<file path="config.mk">
export PLATFORM = asap7
export DESIGN_NAME = datapath_regs
export DESIGN_NICKNAME = d
export VERILOG_FILES = /design/src/rtl/datapath_regs_pkg.sv /design/src/rtl/datapath_regs_reg_en.sv /design/src/rtl/datapath_regs.sv
export SDC_FILE = /design/constraint.sdc
export NUM_CORES = 1
export LEC_CHECK = 0
export BUFFER_PORTS_ARGS = -buffer_cell BUFx2_ASAP7_75t_R
export CORE_MARGIN = 1.5
export CORE_UTILIZATION = 42
export CORNER = BC
export DETAILED_ROUTE_END_ITERATION = 8
export HOLD_SLACK_MARGIN = 6.0
export PLACE_DENSITY = 0.77
export SYNTH_ARGS = -nofsm -noshare
export SYNTH_HDL_FRONTEND = slang
export SYNTH_HIERARCHICAL = 1
export SYNTH_MINIMUM_KEEP_SIZE = 0
export SYNTH_SLANG_ARGS = --single-unit
</file>
<file path="constraint.sdc">
# times in ps, capacitances in fF
create_clock -name clkin -period 670 [get_ports clkin]
set_clock_uncertainty 5 [all_clocks]
set_input_delay 134 -clock clkin [delete_from_list [all_inputs] [get_ports clkin]]
set_output_delay 134 -clock clkin [all_outputs]
set_load 2 [all_outputs]
</file>
<file path="src/rtl/datapath_regs_pkg.sv">
// Shared constants for the 4-bit CPU register/ALU stage: default width,
// source-select encodings and the register reset value.
package datapath_regs_pkg;

  localparam int WIDTH_DEF = 4;

  typedef enum logic [1:0] {
    SRC_A    = 2'b00,
    SRC_B    = 2'b01,
    SRC_IN   = 2'b10,
    SRC_ZERO = 2'b11
  } src_sel_e;

  // Every architectural register clears to all zeros.
  localparam logic RESET_BIT = 1'b0;

endpackage

</file>
<file path="src/rtl/datapath_regs_reg_en.sv">
// WIDTH-bit register with synchronous active-low reset and active-low load.
module reg_en
  import datapath_regs_pkg::*;
#(
  parameter int WIDTH = WIDTH_DEF
) (
  input  logic             clk,
  input  logic             rst_n,
  input  logic             ld_n,
  input  logic [WIDTH-1:0] d,
  output logic [WIDTH-1:0] q
);

  always_ff @(posedge clk) begin
    if (!rst_n) begin
      q <= {WIDTH{RESET_BIT}};
    end else if (!ld_n) begin
      q <= d;
    end
  end

endmodule

</file>
<file path="src/rtl/datapath_regs.sv">
// Register/ALU stage: source mux, unsigned add with immediate, registers
// A/B/OUT/PC and the carry flag fed back to the decoder.
module datapath_regs
  import datapath_regs_pkg::*;
#(
  parameter int WIDTH = WIDTH_DEF
) (
  input  logic             clkin,
  input  logic             rstnin,
  input  logic             aselin,
  input  logic             bselin,
  input  logic             ld0in,
  input  logic             ld1in,
  input  logic             ld2in,
  input  logic             ld3in,
  input  logic [WIDTH-1:0] immin,
  input  logic [WIDTH-1:0] inpin,
  output logic [WIDTH-1:0] aregout,
  output logic [WIDTH-1:0] bregout,
  output logic [WIDTH-1:0] outpout,
  output logic [WIDTH-1:0] pcout,
  output logic             cout
);

  localparam logic [WIDTH-1:0] PC_STEP = {{(WIDTH-1){1'b0}}, 1'b1};

  src_sel_e         sel;
  logic [WIDTH-1:0] src;
  logic [WIDTH:0]   sum;
  logic [WIDTH-1:0] result;
  logic             carry;
  logic [WIDTH-1:0] pc_q;
  logic             c_q;

  assign sel = src_sel_e'({bselin, aselin});

  always_comb begin
    src = {WIDTH{1'b0}};
    case (sel)
      SRC_A:    src = aregout;
      SRC_B:    src = bregout;
      SRC_IN:   src = inpin;
      SRC_ZERO: src = {WIDTH{1'b0}};
      default:  src = {WIDTH{1'b0}};
    endcase
  end

  assign sum    = {1'b0, src} + {1'b0, immin};
  assign result = sum[WIDTH-1:0];
  assign carry  = sum[WIDTH];

  reg_en #(.WIDTH(WIDTH)) u_reg_a (
    .clk   (clkin),
    .rst_n (rstnin),
    .ld_n  (ld0in),
    .d     (result),
    .q     (aregout)
  );

  reg_en #(.WIDTH(WIDTH)) u_reg_b (
    .clk   (clkin),
    .rst_n (rstnin),
    .ld_n  (ld1in),
    .d     (result),
    .q     (bregout)
  );

  reg_en #(.WIDTH(WIDTH)) u_reg_out (
    .clk   (clkin),
    .rst_n (rstnin),
    .ld_n  (ld2in),
    .d     (result),
    .q     (outpout)
  );

  // PC free-runs unless a jump loads it; the increment wraps naturally.
  always_ff @(posedge clkin) begin
    if (!rstnin) begin
      pc_q <= {WIDTH{RESET_BIT}};
    end else if (!ld3in) begin
      pc_q <= result;
    end else begin
      pc_q <= pc_q + PC_STEP;
    end
  end

  // Carry is captured every cycle so the next instruction can branch on it.
  always_ff @(posedge clkin) begin
    if (!rstnin) begin
      c_q <= RESET_BIT;
    end else begin
      c_q <= carry;
    end
  end

  assign pcout = pc_q;
  assign cout  = c_q;

endmodule

</file>
Yosys cells after proc, flatten, opt, wreduce, memory -nomap -nowiden

Index checks and enable logic that the tools add are counted.

Memories: 0
Input bits: 16
Bits in writable memories: 0
Register bits: 17
Memory bits (read-only): 0
Bits in latches: 0

Reductions and logical operators: 1
Add/sub/neg operators: 2
Equal/unequal tests: 3
Order comparisons: 0
Multipliers: 0
Bitwise operators: 0
Shift operators: 0
Divide/modulo/power cells: 0
Muxes and demuxes: 2

Operators with widths:

| kind                                                             | number |
|---|---|
| 4-bit case mux with 4 select lines                               | 1 |
| 4-bit by 4-bit adder with 5-bit output                           | 1 |
| 4-bit by 1-bit adder with 4-bit output (second input constant)   | 1 |
| 2-bit == test (second input constant)                            | 2 |
| 4-bit 2-to-1 mux                                                 | 1 |
| 2-bit by 1-bit == test with 1-bit output (second input constant) | 1 |
| 2-bit zero test                                                  | 1 |

Logic depth before layout (Yosys ltp)

Gate-level depths: netlist of run 1.

Depth in word-level cells: 4
Depth in mapped cells: 10
Gate-level depth less buffers: 10

By module

The synthesis of run 1 kept the hierarchy.

By module, submodules not included:

| module        | area an instance (um^2) | cells each | times used |
|---|---|---|---|
| reg_en        | 2.289                   | 18         | 3 |
| datapath_regs | 6.153                   | 54         | 1 |

Worst setup path before layout of run 1

OpenSTA, ideal clock, no wires.

Path type: input to register
Start: in aselin
End: reg u_reg_a.q[3]
Setup time: 10.1 ps
Cell stages on the path: 9
Arrival time: 327.6 ps
Path buffers: 0
Path slack: 327.3 ps
Cell sequence: AND2x2 > AO21x1 > OA211x2 > MAJx2 > MAJx2 > FAx1 > INVx1 > OR2x2 > OA211x2

Word-level cells in the longest chain between the ends: 3
Elaborated cells between the ends (all ways): 6
Classes of those cells: add/sub (1); eq/ne (3); mux (1); reduce/logical (1)

Ends and longest elaborated chain:

| what                                        | RTL line                   | source |
|---|---|---|
| start: declaration                          | datapath_regs.sv:10        | `input logic aselin,` |
| 2-bit == test, or another cell as far along | datapath_regs.sv:39        | `case (sel)` |
| 4-bit case mux with 4 select lines *        | datapath_regs.sv:39        |  |
| 4-bit by 4-bit adder with 5-bit output *    | datapath_regs.sv:48        | `assign sum = {1'b0, src} + {1'b0, immin};` |
| net sum[3]                                  | datapath_regs.sv:29        | `logic [WIDTH:0] sum;` |
| end signal: assignment                      | datapath_regs_reg_en.sv:16 | `q <= {WIDTH{RESET_BIT}};` |
| end: declaration                            | datapath_regs_reg_en.sv:11 | `output logic [WIDTH-1:0] q` |

The timed path passes the listed nets; every way through them passes the cells marked *.
A chain may end at the register's enable or synchronous reset.

Final worst setup path of run 1

Start: in aselin
End: reg u_reg_b.q[3]

Word-level cells in the longest chain between the ends: 3
Elaborated cells between the ends (all ways): 6
Classes of those cells: add/sub (1); eq/ne (3); mux (1); reduce/logical (1)

Ends and longest elaborated chain:

| what                                        | RTL line |
|---|---|
| 2-bit == test, or another cell as far along | datapath_regs.sv:39 |
| 4-bit case mux with 4 select lines *        | datapath_regs.sv:39 |
| 4-bit by 4-bit adder with 5-bit output *    | datapath_regs.sv:48 |
| net sum[3]                                  | datapath_regs.sv:29 |
| end signal: assignment                      | datapath_regs_reg_en.sv:16 |
| end: declaration                            | datapath_regs_reg_en.sv:11 |

Marks and branches as above.

==> flow_summary_export.csv, run 1 <==
group,metric,value,unit
grt,grt_pass1_vias,965,
sta,rsz0062_at_grt,"no",
final_layout,fillers,174,
sta,holdWs,47.0,ps
logic_synthesis,avgSynthCellArea,0.121,µm²
sta,fin_crit_sh,0.494,
min_path,min-delay-path-class,"flop to flop",
logic_synthesis,synthTopCellsByCount,"24 x INVx1, 17 x DFFHQNx1, 13 x AND2x2",
sta,slew_viol_final,0,
setup_path,path_cells,"BUFx2 -> AND2x2 -> AO21x1 -> OA211x2 -> MAJx2 -> MAJx2 -> FAx1 -> INVx1 -> OR2x2 -> OA211x2",
sta,worst_slack,339,ps
floorplan,dieArea,73.4,µm²
clock_tree,postCtsHoldBufs,0,
clock_tree,cts.clk_slew.worst_paths,22,ps
sta,slew-limit-headroom,0.778,
setup_path,start_kind,"primary input",
floorplan,die_x,8.57,µm
grt,use_m2,0.0930,
power,p_per_area,6490,nW/µm²
logic_synthesis,ys_warn_count,35,
grt,grtUsagem3,0.0808,
setup_path,crit_type,"primary input to flop",
placed_design,io_buffers,32,
placed_design,post-place-ws,298,ps
drt,vias_per_cell,5.34,
setup_path,required,691,ps
drt,dr.pass1.iters,2,
grt,grt_pass1_wl,440,µm
drt,drc,0,
setup_path,critPathArrivalTime,352,ps
clock_tree,clkLatencyLatePin,33,ps
outcome,status,"finished clean",
logic_synthesis,synth_seq_cells,17,
final_layout,layout.nets,163,
final_layout,final_layout_size_suffix_gt1_frac,0.597,
grt,overflow,0,
sta,setup_viol,0,
drt,route.m4.wl,29,µm
flow_run,maxCapViolations,0,
floorplan,fp.dieH,8.57,µm
logic_synthesis,yosysMostFrequentCell,"INVx1",
clock_tree,cts_tree,"done",
final_layout,fin_util,0.571,
power,ir_worst_vdd,2.92,mV
drt,wl_m3,115,µm
floorplan,start_util,0.438,
floorplan,fp-row-count,20,
placed_design,place_hpwl,217,µm
setup_path,endpoint_kind,"flop",
clock_tree,htreeDepth,1,
drt,drtIter0Drc,16,
final_layout,fin_cells,184,
drt,wl_per_cell,1.42,µm
grt,grt_usage,0.0442,
logic_synthesis,yosysSeqAreaShare,0.381,
drt,ant_nets,0,
setup_path,critPathMaxStageDelay,43,ps
grt,grt_max_degree,19,
logic_synthesis,synth_area,13.0,µm²
grt,grt_most_used_layer,"M2",
sta,worst_pin_slew,71.1,ps
logic_synthesis,ys_types,19,
logic_synthesis,yosysTopAreaCell,"DFFHQNx1",
logic_synthesis,synth.net_count,126,
clock_tree,cts_sinks,17,
placed_design,gp_congestion,0.499,
sta,fin_setup_tns,0,ps
clock_tree,cts_setup_buffers,0,
clock_tree,cts-root-buf,"BUFx2",
logic_synthesis,synth_area_leaders,"DFFHQNx1 38%, OA211x2 11%, AND2x2 8.7%",
setup_path,slowest_stage,"FAx1",
placed_design,place_inst,180,
final_layout,antenna_cells,0,
sta,max_clock_freq,3020,MHz
floorplan,core-area,29.7,µm²
drt,finalWirelength,261,µm
clock_tree,cts_buffer_depth,2,
sta,hold_viol_final,0,
clock_tree,numCtsBuffers,3,
sta,finalCriticalPeriod,331,ps
drt,vias,983,
clock_tree,post_cts_resized,0,
logic_synthesis,synth_top_area_frac,0.381,
power,p_leak,10.8,nW
logic_synthesis,async_flop_share,0,
logic_synthesis,netlist_instances,108,
drt,m2Wirelength,106,µm
floorplan,pin_count,33,
setup_path,path_max_fanout,5,
final_layout,synthToLayoutAreaGrowth,30.3,%
logic_synthesis,ys.flop_type,"DFFHQNx1",
grt,grt_use_m4,0.0324,
## kinds of logic after synthesis
group | synth area share
flip-flops | 0.381
buffers and inverters | 0.0985
AO/OA/AOI/OAI | 0.224
XOR/XNOR | 0.0627
adder cells (fa/ha/maj) | 0.0515
AND/OR/NAND/NOR | 0.183
## final timing paths
path	cells after the start	from	endpoint	slack (ps)
worst max-delay path	10	aselin	u_reg_b/q[3]	339
worst min-delay path	2	u_reg_out/q[1]	u_reg_out/q[1]	47
worst max register to register	10	u_reg_b/q[0]	u_reg_b/q[3]	408
worst min register to register	2	u_reg_out/q[1]	u_reg_out/q[1]	47
## where the power goes
group          switching, mW  leakage (nW)  internal, mW
Clock                 0.0127         0.359        0.0161
Sequential           0.00183          2.73        0.0435
Combinational         0.0163          7.68        0.0196
Total                 0.0308          10.8        0.0793
## registers in the layout, summed over array words and instances, names as in the netlist
register     flops
pcout            4
u_reg_a/q        4
u_reg_b/q        4
u_reg_out/q      4
cout             1
## critical path, delay by kind of cell
family	cells	cell delay [ps]
compound gates	3	60
fa+ha+maj	3	87
buf+inv	2	35
simple gates	2	34
## metal layers
layer | share of wire | vias up
M4 | 0.11 | 13
M5 | 0.038 | 0
M6 | 0 | 0
M3 | 0.44 | 61
M1 | - | 409
M7 | 0 | -
M2 | 0.41 | 500
## layout by cell type, fill, tap and decap left out
cell | synthesis | routed
OA21x2 | 4 | 4
DFFHQNx1 | 17 | 17
AND3x1 | 1 | 1
AND2x2 | 13 | 13
NAND2x1 | 1 | 1
BUFx12 | 0 | 1
FAx1 | 2 | 2
XOR2x2 | 2 | 2
OA211x2 | 12 | 12
AO22x1 | 2 | 2
OR3x1 | 1 | 1
INVx2 | 4 | 4
MAJx2 | 2 | 2
AND4x1 | 1 | 1
XNOR2x1 | 1 | 1
INVx1 | 24 | 24
OR2x2 | 10 | 10
AO22x2 | 1 | 1
BUFx2 | 0 | 35
AO21x1 | 8 | 8
XNOR2x2 | 2 | 2
## final cells by class
cell class | count | area, µm² | share of cell area
multi-input combinational | 63 | 6.78 | 0.399
sequential | 17 | 4.96 | 0.292
timing repair buffer | 32 | 2.33 | 0.137
inverter | 28 | 1.28 | 0.0756
tap | 40 | 1.17 | 0.0687
clock buffer | 4 | 0.452 | 0.0266
## per-stage QoR
stage	power, mW	area [µm²]
2_1_floorplan	0.0729	13.0
3_3_place_gp	0.0826	16.5
3_5_place_dp	0.0829	16.5
4_1_cts	0.111	17.0
5_1_grt	0.113	17.0
6_report	0.110	17.0
Note: power is estimated with default switching activity, not from simulation.
==> run 2, diff against run 1 <==
Settings changed: PLACE_DENSITY 0.77 to 0.79.
Clock period 670 ps to 291 ps, I/O delays scaled along.
==> run 2 against run 1 <==
Cell area is essentially flat. Flip-flop and latch count unchanged. Sequential power up 130%. First-iteration DRC count down 31%. Register-to-register slack worse by 370 ps. Combinational power up 140%. Routed wire length unchanged. Clock-buffer cell count unchanged. Non-clock buffer count grew 2. Critical path type is now flop to flop. Critical endpoint is now u_reg_a/q[3]. Largest cell class unchanged. Largest power group unchanged.
==> flow_summary_export.csv, run 2 (same netlist as run 1, synthesis figures left out) <==
group,metric,value,unit
outcome,status,"finished clean",
clock_tree,postCtsHoldBufs,0,
clock_tree,cts-root-buf,"BUFx2",
final_layout,antenna_cells,0,
clock_tree,cts.clk_slew.worst_paths,21,ps
floorplan,fp-row-count,20,
final_layout,multi_input_area,6.78,µm²
final_layout,final_layout_size_suffix_gt1_frac,0.603,
clock_tree,clkLatencyLatePin,32,ps
drt,vias_per_cell,5.29,
setup_path,worstReg2RegStart,"u_reg_b/q[0]",
setup_path,critPathArrivalTime,274,ps
drt,dr.pass1.iters,3,
grt,grt_max_degree,19,
setup_path,reg2reg_slack,37,ps
sta,setup_viol,0,
setup_path,crit_type,"flop to flop",
clock_tree,numCtsBuffers,3,
drt,ant_nets,0,
min_path,min-delay-path-class,"primary input to flop",
clock_tree,cts_setup_buffers,0,
grt,grt_usage,0.0446,
sta,max_clock_freq,3940,MHz
grt,overflow,0,
final_layout,layout.nets,165,
drt,drc,0,
setup_path,start_kind,"flop",
grt,grt_pass1_vias,944,
sta,fin_setup_tns,0,ps
grt,grt_pass1_wl,434,µm
clock_tree,post_cts_resized,0,
sta,worst_pin_slew,41.5,ps
clock_tree,htreeDepth,1,
clock_tree,cts_buffer_depth,2,
sta,rsz0062_at_grt,"no",
final_layout,synthToLayoutAreaGrowth,30.5,%
floorplan,fp.dieH,8.57,µm
power,p_leak,10.7,nW
floorplan,pin_count,33,
floorplan,core-area,29.7,µm²
setup_path,required,312,ps
drt,wl_per_cell,1.40,µm
final_layout,fillers,164,
setup_path,endpoint_kind,"flop",
sta,hold_viol_final,0,
final_layout,final_common_cell,"BUFx2",
min_path,min_to,"pcout[0]",
clock_tree,cts_tree,"done",
placed_design,gp_congestion,0.505,
setup_path,path_max_fanout,3,
power,p_per_area,13900,nW/µm²
flow_run,maxCapViolations,0,
drt,drtIter0Drc,11,
final_layout,mostFrequentLayoutCells,"36 x BUFx2, 24 x INVx1, 17 x DFFHQNx1",
floorplan,die_x,8.57,µm
setup_path,r2r_cells,10,
setup_path,r2r_end,"u_reg_a/q[3]",
sta,slew_viol_final,0,
sta,finalCriticalPeriod,254,ps
placed_design,io_buffers,32,
min_path,hold_start,"ld3in",
setup_path,critPathLaunch,"u_reg_b/q[0]",
floorplan,start_util,0.438,
drt,vias,984,
sta,slew-limit-headroom,0.870,
sta,fin_crit_sh,0.872,
placed_design,place_hpwl,219,µm
power,ir_worst_vdd,6.24,mV
clock_tree,cts_sinks,17,
floorplan,dieArea,73.4,µm²
final_layout,regArea,4.96,µm²
sta,holdWs,45.1,ps
min_path,hold_depth,3,
drt,finalWirelength,261,µm
## run 2: cell types whose count changed in the layout (fill, tap and decap cells not counted), sizes merged
cell,delta
BUF,+2
## run 2: layout make-up
class,count,share of cell area
sequential,17,0.292
inverter,28,0.0755
timing repair buffer,34,0.148
multi-input combinational,63,0.399
clock buffer,4,0.0172
tap,40,0.0687
## run 2: metrics by stage
stage                     power [mW]  setup WS (ps)  utilization  instance area (µm²)  std cells
after detailed placement       0.194           2.33        0.561                 16.7        182
after CTS                      0.238           37.0        0.571                 17.0        186
after global placement         0.193           5.10        0.561                 16.7        182
after floorplan                0.168           24.1            -                 13.0        108
after global routing           0.244           28.6        0.571                 17.0        186
final                          0.236           37.4        0.571                 17.0        186
## run 2: per-layer routing
metal  global-route usage  wire length (µm)
M6                      0                 0
M2                 0.0956               108
M3                 0.0804               112
M4                 0.0270                29
M7                      0                 0
M5                 0.0159                11
## run 2: worst max-delay path by stage
stage	endpoint	slack [ps]
final	u_reg_a/q[3]	37
after global routing	u_reg_a/q[3]	29
after CTS	u_reg_a/q[3]	37
after detailed placement	u_reg_b/q[3]	2
after global placement	u_reg_b/q[3]	5
after floorplan	u_reg_a/q[3]	24
## run 2: report_power, final
part,internal (mW),switching (mW),total (mW)
registers,0.100,0.00418,0.104
logic,0.0480,0.0377,0.0857
clock network,0.0184,0.0276,0.0460
total,0.167,0.0695,0.236
## run 2: critical path, stage by stage (launching register included)
cell and delay [ps]:
DFFHQNx1 39, INVx1 10, AND2x2 16, AO21x1 17, OA211x2 25, MAJx2 22
MAJx2 22, FAx1 38, INVx1 17, OR2x2 17, OA211x2 19
==> run 3, diff against run 2 <==
Settings changed: RECOVER_POWER set to 25.
==> run 3 against run 2 <==
Sequential power is essentially flat. Register-to-register slack is essentially flat. Flip-flop and latch count is the same. Clock power is essentially flat. Non-clock buffer count is the same. Clock-buffer cell count is the same. Critical path depth is the same.
==> flow_summary_export.csv, run 3 (same netlist as run 1, synthesis figures left out) <==
group,metric,value,unit
outcome,status,"finished clean",
clock_tree,htreeDepth,1,
grt,grt_pass1_wl,434,µm
sta,fin_crit_sh,0.872,
grt,grt_max_degree,19,
final_layout,final_layout_size_suffix_gt1_frac,0.596,
final_layout,antenna_cells,0,
clock_tree,cts_buffer_depth,2,
clock_tree,post_cts_resized,0,
sta,fin_setup_tns,0,ps
drt,ant_nets,0,
setup_path,reg2reg_slack,37,ps
setup_path,crit_end,"u_reg_a/q[3]",
floorplan,die_x,8.57,µm
floorplan,start_util,0.438,
setup_path,start_kind,"flop",
setup_path,critPathArrivalTime,274,ps
sta,rsz0062_at_grt,"no",
clock_tree,cts-root-buf,"BUFx2",
drt,vias_per_cell,5.29,
grt,overflow,0,
clock_tree,numCtsBuffers,3,
sta,slew-limit-headroom,0.870,
setup_path,required,312,ps
setup_path,critPathLaunch,"u_reg_b/q[0]",
drt,drtIter0Drc,11,
setup_path,crit_type,"flop to flop",
clock_tree,cts.clk_slew.worst_paths,21,ps
final_layout,synthToLayoutAreaGrowth,30.3,%
floorplan,fp-row-count,20,
setup_path,path_max_fanout,3,
setup_path,slowest_stage,"DFFHQNx1",
power,ir_worst_vdd,6.23,mV
setup_path,endpoint_kind,"flop",
drt,finalWirelength,261,µm
setup_path,path_buf_inv,2,
setup_path,critPathTopFamily,"adder cells",
sta,max_clock_freq,3940,MHz
final_layout,fillers,164,
final_layout,mostFrequentLayoutCells,"36 x BUFx2, 25 x INVx1, 17 x DFFHQNx1",
placed_design,gp_congestion,0.505,
floorplan,core-area,29.7,µm²
min_path,min-delay-path-class,"primary input to flop",
drt,vias,984,
setup_path,worst-path-stages,10,
sta,worst_pin_slew,41.5,ps
flow_run,maxCapViolations,0,
power,p_leak,10.7,nW
placed_design,io_buffers,32,
sta,setup_viol,0,
clock_tree,cts_setup_buffers,0,
drt,drc,0,
final_layout,final_common_cell,"BUFx2",
clock_tree,clkLatencyLatePin,32,ps
floorplan,fp.dieH,8.57,µm
setup_path,critPathMaxStageDelay,39,ps
drt,dr.pass1.iters,3,
setup_path,worstReg2RegStart,"u_reg_b/q[0]",
floorplan,pin_count,33,
clock_tree,cts_sinks,17,
sta,finalCriticalPeriod,254,ps
placed_design,place_hpwl,219,µm
power,p_per_area,13900,nW/µm²
setup_path,r2r_end,"u_reg_a/q[3]",
sta,hold_viol_final,0,
sta,holdWs,45.1,ps
setup_path,path_cells,"INVx1 -> AND2x2 -> AO21x1 -> OA211x2 -> MAJx2 -> MAJx2 -> FAx1 -> INVx1 -> OR2x2 -> OA211x2",
grt,grt_usage,0.0446,
drt,wl_per_cell,1.40,µm
grt,grt_pass1_vias,944,
sta,slew_viol_final,0,
final_layout,layout.nets,165,
floorplan,dieArea,73.4,µm²
clock_tree,cts_tree,"done",
clock_tree,postCtsHoldBufs,0,
setup_path,r2r_cells,10,
[run 3: routing by layer]
layer / part of all wire / vias up / routed length [µm] / track usage
M7: 0 / - / 0 / 0
M6: 0 / 0 / 0 / 0
M5: 0.042 / 0 / 11 / 0.0159
M4: 0.11 / 16 / 29 / 0.0270
M3: 0.43 / 50 / 112 / 0.0804
M2: 0.41 / 505 / 108 / 0.0956
M1: - / 413 / - / -
[run 3: worst min path at each step]
stage | from | to | slack (ps) | depth (start not counted)
3_3_place_gp | u_reg_out/q[1] | u_reg_out/q[1] | 46 | 2
6_report | ld3in | pcout[0] | 45 | 3
3_5_place_dp | u_reg_out/q[0] | u_reg_out/q[0] | 47 | 2
5_1_grt | ld3in | pcout[0] | 45 | 3
4_1_cts | ld3in | pcout[0] | 45 | 3
2_1_floorplan | pcout[0] | pcout[0] | 50 | 2
[run 3: cell type report]
cell class	instances	area (µm²)	area share
Multi-Input combinational cell	63	6.78	0.399
Tap cell	40	1.17	0.0687
Clock buffer	4	0.292	0.0172
Inverter	28	1.27	0.0747
Sequential cell	17	4.96	0.292
Timing Repair Buffer	34	2.51	0.148
[run 3: worst reg2reg max path, stage by stage, from the launching register on]
cell	delay, ps
DFFHQNx1	39
INVx1	10
AND2x2	16
AO21x1	17
OA211x2	25
MAJx2	23
MAJx2	22
FAx1	38
INVx1	17
OR2x2	17
OA211x2	19
[run 3: metrics by stage]
step	total power [mW]	util	cell area [µm²]	setup slack, ps	cells
detailed placement	0.194	0.561	16.7	2.33	182
global route	0.244	0.571	17.0	28.6	186
CTS	0.238	0.571	17.0	37.0	186
global placement	0.193	0.561	16.7	5.10	182
finish	0.236	0.571	17.0	37.4	186
floorplan	0.168	-	13.0	24.1	108
[run 3: where the power goes]
part	switching [mW]	total, mW	internal (mW)	leakage [nW]
Clock	0.0276	0.0460	0.0184	0.174
Combinational	0.0377	0.0857	0.0479	7.79
Sequential	0.00405	0.104	0.100	2.73
